**config.mk**
```make
export PLATFORM = ihp-sg13g2
export DESIGN_NAME = q2_lcd_keypad_io
export DESIGN_NICKNAME = d
export VERILOG_FILES = /design/src/rtl/q2_lcd_keypad_io.sv
export SDC_FILE = /design/constraint.sdc
export NUM_CORES = 1
export LEC_CHECK = 0
export CORE_MARGIN = 20
export CORE_UTILIZATION = 31
export CTS_CLUSTER_DIAMETER = 120
export DETAILED_ROUTE_END_ITERATION = 12
export DONT_BUFFER_PORTS = 1
export SYNTH_ARGS = -nofsm -noshare
export SYNTH_HDL_FRONTEND = slang
export SYNTH_SLANG_ARGS = --single-unit
```
**constraint.sdc**
```tcl
create_clock -name i_clk -period 1.5 [get_ports i_clk]
set_input_delay 0 -clock i_clk [delete_from_list [all_inputs] [get_ports i_clk]]
set_output_delay 0 -clock i_clk [all_outputs]
set_load 0.02 [all_outputs]
```
**src/rtl/q2_lcd_keypad_io.sv**
```systemverilog
// q2 memory-mapped I/O at address 0xFFF.
// Writes are queued as HD44780 transfers (character, set-address, clear) and
// played out by a sequencer that also runs the power-on init. Reads return the
// debounced, active-low keypad state.
module q2_lcd_keypad_io #(
    parameter int FIFO_DEPTH = 8,
    parameter int POR_WAIT   = 1500,
    parameter int SHORT_WAIT = 4,
    parameter int LONG_WAIT  = 165,
    parameter int E_CYCLES   = 1,
    parameter int DEBOUNCE   = 320
) (
    input  logic        i_clk,
    input  logic        i_rst,
    input  logic [11:0] i_abus,
    input  logic [11:0] i_dbus_in,
    output logic [11:0] o_dbus_out,
    output logic        o_dbus_oe,
    input  logic        i_wrm,
    input  logic        i_rdm,
    input  logic [11:0] i_key_n,
    output logic        o_lcd_rs,
    output logic        o_lcd_e,
    output logic [7:0]  o_lcd_d,
    output logic        o_lcd_ready,
    output logic        o_fifo_full,
    output logic [2:0]  o_state
);

    localparam int AW = $clog2(FIFO_DEPTH);
    localparam int DW = $clog2(DEBOUNCE + 1);
    localparam logic [15:0] POR_LIM   = 16'(POR_WAIT - 1);
    localparam logic [15:0] SHORT_LIM = 16'(SHORT_WAIT - 1);
    localparam logic [15:0] LONG_LIM  = 16'(LONG_WAIT - 1);
    localparam logic [15:0] E_LIM     = 16'(E_CYCLES - 1);
    localparam logic [DW-1:0] DIV_LIM = DW'(DEBOUNCE - 1);
    localparam logic [AW:0] FULL_CNT  = (AW + 1)'(FIFO_DEPTH);
    localparam logic [12:0] IO_ADDR   = 13'h0FFF;

    // Sequencer states; INIT loads the next fixed command, IDLE pops the FIFO.
    typedef enum logic [2:0] {
        S_POR   = 3'd0,
        S_INIT  = 3'd1,
        S_IDLE  = 3'd2,
        S_SETUP = 3'd3,
        S_PULSE = 3'd4,
        S_HOLD  = 3'd5,
        S_WAIT  = 3'd6
    } state_t;

    // Bus decode and write-strobe edge detect
    logic          r_wrm_q;
    logic          w_sel;
    logic          w_wr_edge;
    logic          w_cmd_valid;
    logic [8:0]    w_cmd;
    logic          w_unused_bits;

    // FIFO
    logic [8:0]    r_mem [FIFO_DEPTH];
    logic [AW-1:0] r_wptr;
    logic [AW-1:0] r_rptr;
    logic [AW:0]   r_count;
    logic [AW:0]   w_count_next;
    logic          r_full;
    logic          w_push;
    logic          w_pop;
    logic          w_empty;

    // Sequencer
    state_t        r_state;
    state_t        w_next_state;
    logic [15:0]   r_cnt;
    logic [15:0]   w_next_cnt;
    logic [2:0]    r_step;
    logic [2:0]    w_next_step;
    logic          r_in_init;
    logic          w_next_in_init;
    logic          r_rs;
    logic          w_next_rs;
    logic [7:0]    r_d;
    logic [7:0]    w_next_d;
    logic [7:0]    w_init_cmd;
    logic [15:0]   w_wait_lim;

    // Keypad
    logic [11:0]   r_sync1;
    logic [11:0]   r_sync2;
    logic [DW-1:0] r_div;
    logic [11:0]   r_samp;
    logic [11:0]   r_key;
    logic [11:0]   w_agree;

    assign w_sel         = ({1'b0, i_abus} == IO_ADDR);
    assign w_wr_edge     = i_wrm & ~r_wrm_q & w_sel;
    assign w_unused_bits = ^i_dbus_in[11:9];

    // Remember the previous write strobe so each CPU write pushes only once
    always_ff @(posedge i_clk) begin
        if (i_rst) begin
            r_wrm_q <= 1'b0;
        end else begin
            r_wrm_q <= i_wrm;
        end
    end

    // Translate CPU write data into an LCD transfer {rs, d}
    always_comb begin
        w_cmd_valid = 1'b0;
        w_cmd       = 9'h000;
        if (!i_dbus_in[8]) begin
            w_cmd_valid = 1'b1;
            if ((i_dbus_in[7:0] < 8'h20) || (i_dbus_in[7:0] > 8'h7E)) begin
                w_cmd = {1'b1, 8'h3F};
            end else begin
                w_cmd = {1'b1, i_dbus_in[7:0]};
            end
        end else if (i_dbus_in[7]) begin
            w_cmd_valid = 1'b1;
            w_cmd       = {1'b0, 1'b1, i_dbus_in[6:0]};
        end else if (i_dbus_in[0]) begin
            w_cmd_valid = 1'b1;
            w_cmd       = {1'b0, 8'h01};
        end
    end

    // A push while full is dropped even if a pop happens in the same cycle
    assign w_empty = (r_count == '0);
    assign w_push  = w_wr_edge & w_cmd_valid & ~r_full;
    assign w_pop   = (r_state == S_IDLE) & ~w_empty;

    // Next FIFO occupancy
    always_comb begin
        w_count_next = r_count;
        case ({w_push, w_pop})
            2'b10:   w_count_next = r_count + (AW + 1)'(1);
            2'b01:   w_count_next = r_count - (AW + 1)'(1);
            default: w_count_next = r_count;
        endcase
    end

    // FIFO pointers, occupancy and registered full flag
    always_ff @(posedge i_clk) begin
        if (i_rst) begin
            r_wptr  <= '0;
            r_rptr  <= '0;
            r_count <= '0;
            r_full  <= 1'b0;
        end else begin
            if (w_push) begin
                r_wptr <= r_wptr + AW'(1);
            end
            if (w_pop) begin
                r_rptr <= r_rptr + AW'(1);
            end
            r_count <= w_count_next;
            r_full  <= (w_count_next == FULL_CNT);
        end
    end

    // FIFO storage; contents are don't-care until written
    always_ff @(posedge i_clk) begin
        if (w_push) begin
            r_mem[r_wptr] <= w_cmd;
        end
    end

    // Fixed HD44780 8-bit init: function set x3, display on, entry mode, clear
    always_comb begin
        case (r_step)
            3'd0, 3'd1, 3'd2: w_init_cmd = 8'h38;
            3'd3:             w_init_cmd = 8'h0C;
            3'd4:             w_init_cmd = 8'h06;
            default:          w_init_cmd = 8'h01;
        endcase
    end

    // Clear needs the long settle time, everything else the short one
    assign w_wait_lim = ({r_rs, r_d} == 9'h001) ? LONG_LIM : SHORT_LIM;

    // Sequencer next-state logic
    always_comb begin
        w_next_state   = r_state;
        w_next_cnt     = r_cnt;
        w_next_step    = r_step;
        w_next_in_init = r_in_init;
        w_next_rs      = r_rs;
        w_next_d       = r_d;
        case (r_state)
            S_POR: begin
                if (r_cnt == POR_LIM) begin
                    w_next_state   = S_INIT;
                    w_next_cnt     = '0;
                    w_next_step    = '0;
                    w_next_in_init = 1'b1;
                end else begin
                    w_next_cnt = r_cnt + 16'd1;
                end
            end
            S_INIT: begin
                w_next_rs    = 1'b0;
                w_next_d     = w_init_cmd;
                w_next_state = S_SETUP;
            end
            S_IDLE: begin
                if (!w_empty) begin
                    {w_next_rs, w_next_d} = r_mem[r_rptr];
                    w_next_state          = S_SETUP;
                end
            end
            S_SETUP: begin
                w_next_state = S_PULSE;
                w_next_cnt   = '0;
            end
            S_PULSE: begin
                if (r_cnt == E_LIM) begin
                    w_next_state = S_HOLD;
                    w_next_cnt   = '0;
                end else begin
                    w_next_cnt = r_cnt + 16'd1;
                end
            end
            S_HOLD: begin
                w_next_state = S_WAIT;
                w_next_cnt   = '0;
            end
            S_WAIT: begin
                if (r_cnt == w_wait_lim) begin
                    w_next_cnt = '0;
                    if (r_in_init) begin
                        if (r_step == 3'd5) begin
                            w_next_state   = S_IDLE;
                            w_next_in_init = 1'b0;
                        end else begin
                            w_next_step  = r_step + 3'd1;
                            w_next_state = S_INIT;
                        end
                    end else begin
                        w_next_state = S_IDLE;
                    end
                end else begin
                    w_next_cnt = r_cnt + 16'd1;
                end
            end
            default: begin
                w_next_state = S_POR;
                w_next_cnt   = '0;
            end
        endcase
    end

    // Sequencer registers; reset aborts any transfer and restarts the POR wait
    always_ff @(posedge i_clk) begin
        if (i_rst) begin
            r_state   <= S_POR;
            r_cnt     <= '0;
            r_step    <= '0;
            r_in_init <= 1'b0;
            r_rs      <= 1'b0;
            r_d       <= 8'h00;
        end else begin
            r_state   <= w_next_state;
            r_cnt     <= w_next_cnt;
            r_step    <= w_next_step;
            r_in_init <= w_next_in_init;
            r_rs      <= w_next_rs;
            r_d       <= w_next_d;
        end
    end

    // Keypad bits change only when two consecutive samples agree
    assign w_agree = ~(r_samp ^ r_sync2);

    // Synchronise, sample every DEBOUNCE cycles, and filter the keypad
    always_ff @(posedge i_clk) begin
        if (i_rst) begin
            r_sync1 <= 12'hFFF;
            r_sync2 <= 12'hFFF;
            r_div   <= '0;
            r_samp  <= 12'hFFF;
            r_key   <= 12'hFFF;
        end else begin
            r_sync1 <= i_key_n;
            r_sync2 <= r_sync1;
            if (r_div == DIV_LIM) begin
                r_div  <= '0;
                r_samp <= r_sync2;
                r_key  <= (r_key & ~w_agree) | (r_sync2 & w_agree);
            end else begin
                r_div <= r_div + DW'(1);
            end
        end
    end

    assign o_dbus_oe   = i_rdm & w_sel;
    assign o_dbus_out  = r_key;
    assign o_lcd_e     = (r_state == S_PULSE);
    assign o_lcd_rs    = r_rs;
    assign o_lcd_d     = r_d;
    assign o_lcd_ready = (r_state == S_IDLE) & w_empty;
    assign o_fifo_full = r_full;
    assign o_state     = r_state;

endmodule

```
==> impl_metrics.xml <==
<?xml version="1.0" encoding="UTF-8"?>
<metrics>
  <group name="status">
    <metric name="status" unit="">finished, violations left</metric>
    <metric name="violations_in_the_final_reports" unit="">fanout limit</metric>
  </group>
  <group name="worst_setup_path">
    <metric name="critPathLaunchType" unit="">register</metric>
    <metric name="timing.critical_path.required" unit="ns">1.75</metric>
    <metric name="r2r_slack" unit="ns">0.09</metric>
    <metric name="rr_startpoint" unit="">r_div[0]</metric>
    <metric name="r2r_cells" unit="">7</metric>
    <metric name="endpoint_kind" unit="">register</metric>
    <metric name="timing.rr.end" unit="">r_div[8]</metric>
    <metric name="timing.critical_path.fanout_max" unit="">5</metric>
    <metric name="worstSetupPathType" unit="">register to register</metric>
    <metric name="critPathArrivalTime" unit="ns">1.66</metric>
  </group>
  <group name="sta">
    <metric name="clock.fmax" unit="GHz">0.7083</metric>
    <metric name="fin_worst_skew" unit="ns">0.01206</metric>
    <metric name="fin_setup_tns" unit="ns">0</metric>
    <metric name="max_slew.worst_pin.slew" unit="ns">0.3927</metric>
    <metric name="finalHoldViolCount" unit="">0</metric>
    <metric name="worst_slew_margin" unit="">0.8434</metric>
    <metric name="drv_fanout" unit="">1</metric>
    <metric name="finalSetupViolations" unit="">0</metric>
    <metric name="post-route-period-util" unit="">0.9412</metric>
    <metric name="timing.final.max_slew_violations" unit="">0</metric>
    <metric name="finalWorstSetupSlack" unit="ns">0.08815</metric>
    <metric name="final.min_clock_period" unit="ns">1.412</metric>
    <metric name="unrepaired_setup_endpoints_after_global_routing" unit="">no</metric>
  </group>
  <group name="routing">
    <metric name="drt_iter0_drc" unit="">252</metric>
    <metric name="total_via_count_in_the_routed_design" unit="">6020</metric>
    <metric name="drt_pre_antenna_iters" unit="">4</metric>
    <metric name="routed_via_density" unit="">5.559</metric>
    <metric name="routed_wirelength" unit="µm">27600</metric>
    <metric name="post_route_ant_nets" unit="">0</metric>
    <metric name="wl_per_cell" unit="µm">25.49</metric>
    <metric name="drc_errors" unit="">0</metric>
  </group>
  <group name="global_routing">
    <metric name="grt_pass1_vias" unit="">6352</metric>
    <metric name="largest_net_degree_at_the_start_of_global_routing" unit="">46</metric>
    <metric name="antenna_found_initial" unit="">0</metric>
    <metric name="grt_remaining_overflow" unit="">0</metric>
    <metric name="grt.total_usage" unit="">0.05371</metric>
    <metric name="first_pass_grt_wire_length" unit="µm">43320</metric>
  </group>
  <group name="cts">
    <metric name="cts_root_buffer" unit="">buf_8</metric>
    <metric name="cts_tree" unit="">built</metric>
    <metric name="clk_latency" unit="ns">0.38</metric>
    <metric name="cts_max_path_buffers" unit="">3</metric>
    <metric name="path_clk_slew" unit="ns">0.03</metric>
    <metric name="h-tree-depth" unit="">5</metric>
    <metric name="tritoncts.num_buffers" unit="">49</metric>
    <metric name="clkSinkCount" unit="">176</metric>
  </group>
  <group name="logic_synthesis">
    <metric name="synth_top_flop_cell" unit="">dfrbpq_1</metric>
    <metric name="syn_inst" unit="">761</metric>
    <metric name="post_synth.cell_area_avg" unit="µm²">20.11</metric>
    <metric name="yosys.cell_types.count" unit="">39</metric>
    <metric name="ys_seq_area_frac" unit="">0.5634</metric>
    <metric name="ff_latch_count_synth" unit="">176</metric>
    <metric name="area_of_the_mapped_netlist" unit="mm²">0.01530</metric>
    <metric name="yosys_warnings" unit="">1</metric>
  </group>
  <group name="final_layout">
    <metric name="number_of_fillers_in_the_final_layout" unit="">2922</metric>
    <metric name="area_delta_synth_final" unit="%">25.82</metric>
    <metric name="layout.nets" unit="">1109</metric>
    <metric name="drive_gt1_frac" unit="">0.08033</metric>
    <metric name="register_area" unit="mm²">0.008622</metric>
    <metric name="multi_input_area" unit="mm²">0.005931</metric>
    <metric name="diodes_inserted" unit="">0</metric>
  </group>
  <group name="placement">
    <metric name="place.detailed.hpwl" unit="µm">18220</metric>
    <metric name="port-buffer-count" unit="">0</metric>
    <metric name="final_weighted_congestion_in_routability_driven_placement" unit="">0.4830</metric>
    <metric name="dp_worst_setup_slack" unit="ns">0.06816</metric>
  </group>
  <group name="floorplan">
    <metric name="core.rowCount" unit="">58</metric>
    <metric name="design.die.area" unit="mm²">0.06874</metric>
    <metric name="floorplan.core_area" unit="mm²">0.04862</metric>
    <metric name="die-height" unit="µm">262.2</metric>
    <metric name="number_of_tapcells" unit="">0</metric>
    <metric name="io_pins" unit="">68</metric>
    <metric name="dieWidth" unit="µm">262.2</metric>
    <metric name="initial_core_util" unit="">0.3147</metric>
  </group>
  <group name="pwr">
    <metric name="peak_supply_drop" unit="µV">5241</metric>
    <metric name="power.density_cell_area" unit="mW/mm²">609.5</metric>
    <metric name="cellLeakagePower" unit="nW">1958</metric>
  </group>
  <group name="worst_hold_path">
    <metric name="whs_endpoint" unit="">r_mem[1][5]</metric>
    <metric name="min-delay-start" unit="">i_dbus_in[8]</metric>
    <metric name="worst_hold_path.num_cells" unit="">2</metric>
    <metric name="hold_crit_path_type" unit="">primary input to register</metric>
  </group>
  <group name="flow_run">
    <metric name="max_cap_viols" unit="">0</metric>
  </group>
</metrics>
==> sequential cells by signal, summed over array words and instances (netlist names), 8 cells and up, named ones only <==
name	count
r_mem	72
r_cnt	16
o_dbus_out	12
r_samp	12
r_sync1	12
r_sync2	12
r_div	9
o_lcd_d	8
==> metal layers <==
layer	vias up	routed length, µm	share of wire	GRT usage
Metal4	0	302	0.011	0
Metal1	3268	-	-	-
Metal2	2675	15470	0.56	0.1370
Metal3	77	11840	0.43	0.08351
Metal5	-	0	0	0
==> logic make-up (layout without fill, tap and decap cells) <==
group / after synthesis / after routing / share of synthesized area
simple gates: 250 / 250 / 0.1482
buf+inv: 86 / 233 / 0.04968
xor+xnor: 22 / 22 / 0.02087
other cells: 1 / 176 / 0.0004743
mux: 96 / 96 / 0.1373
flops: 176 / 176 / 0.5634
compound gates: 130 / 130 / 0.08002
==> synth_stat cells (4+ instances only) <==
library cell	instances	share of area
a21oi_1	67	0.040
a22oi_1	7	0.0050
and2_1	11	0.0065
buf_1	28	0.013
buf_2	14	0.0083
buf_4	9	0.0085
buf_8	6	0.0092
dfrbpq_1	176	0.56
inv_1	29	0.010
mux2_1	78	0.092
mux4_1	18	0.045
nand2_1	28	0.013
nand2b_1	20	0.012
nand3_1	17	0.010
nand3b_1	4	0.0033
nand4_1	16	0.011
nor2_1	57	0.027
nor2_2	5	0.0036
nor2b_1	10	0.0059
nor3_1	26	0.015
nor4_1	12	0.0085
o21ai_1	49	0.029
or2_1	29	0.017
xnor2_1	11	0.010
xor2_1	11	0.010
==> worst max-delay path, cell delays in order, from the launching register on <==
cell and delay, ns:
dfrbpq_1 0.22, and4_2 0.21, nand3_1 0.11, buf_1 0.13
o21ai_1 0.11, nand2_1 0.07, a21oi_1 0.07, dlygate4sd3_1 0.37
==> what timing repair did <==
action	4_1_cts	5_1_grt
hold buffers	64	0
endpoints found under the setup margin	0	19
endpoints found under the hold margin	145	0
resized for setup	0	9
setup buffers	0	4
==> where the power goes <==
group	internal (mW)	switching, mW
clock network	3.20	1.62
registers	6.31	0.0580
logic	0.228	0.314
==> worst max-delay path by stage <==
stage	startpoint	to	slack [ns]	cells past startpoint
after CTS	r_div[0]	r_samp[7]	0.04	8
after floorplan	register	o_lcd_d[2]	0.20	7
after global routing	r_div[0]	r_div[8]	0.001	7
after detailed placement	r_div[0]	o_dbus_out[4]	0.07	8
final	r_div[0]	r_div[8]	0.09	7
after global placement	r_div[0]	o_dbus_out[7]	0.1	8
==> per-stage QoR <==
step	total power, mW	cells	util	cell area, µm²	hold WS (ns)
2_1_floorplan	6.767	936	-	16570	0.08904
3_3_place_gp	6.842	943	0.3396	16510	0.08779
3_5_place_dp	6.850	943	0.3396	16510	0.09134
4_1_cts	11.82	1072	0.3938	19150	0.01658
5_1_grt	12.13	1083	0.3960	19250	0.02356
6_report	11.74	1083	0.3960	19250	0.03167
==> area by class of cell <==
| cell class | instances | share of cell area |
|---|---|---|
| tie cells | 176 | 0.06634 |
| repair buffers | 139 | 0.08698 |
| clock buffers | 49 | 0.07812 |
| inverters | 29 | 0.008198 |
| multi-input cells | 498 | 0.3080 |
| flip-flops and latches | 176 | 0.4478 |
| clock inverters | 16 | 0.004523 |
==> layout by cell type, fill, tap and decap left out, types with 12 or more instances in the layout <==
cell type / count
tiehi: 176
nor2_1: 57
buf_16: 16
or2_1: 29
buf_2: 16
a21oi_1: 67
nor4_1: 12
nand2_1: 27
o21ai_1: 49
mux2_1: 78
buf_8: 36
mux4_1: 18
nand2b_1: 20
inv_1: 45
dlygate4sd3_1: 64
nor3_1: 25
nand4_1: 16
buf_1: 55
dfrbpq_1: 176
nand3_1: 17
(Power assumes the default switching activity.)
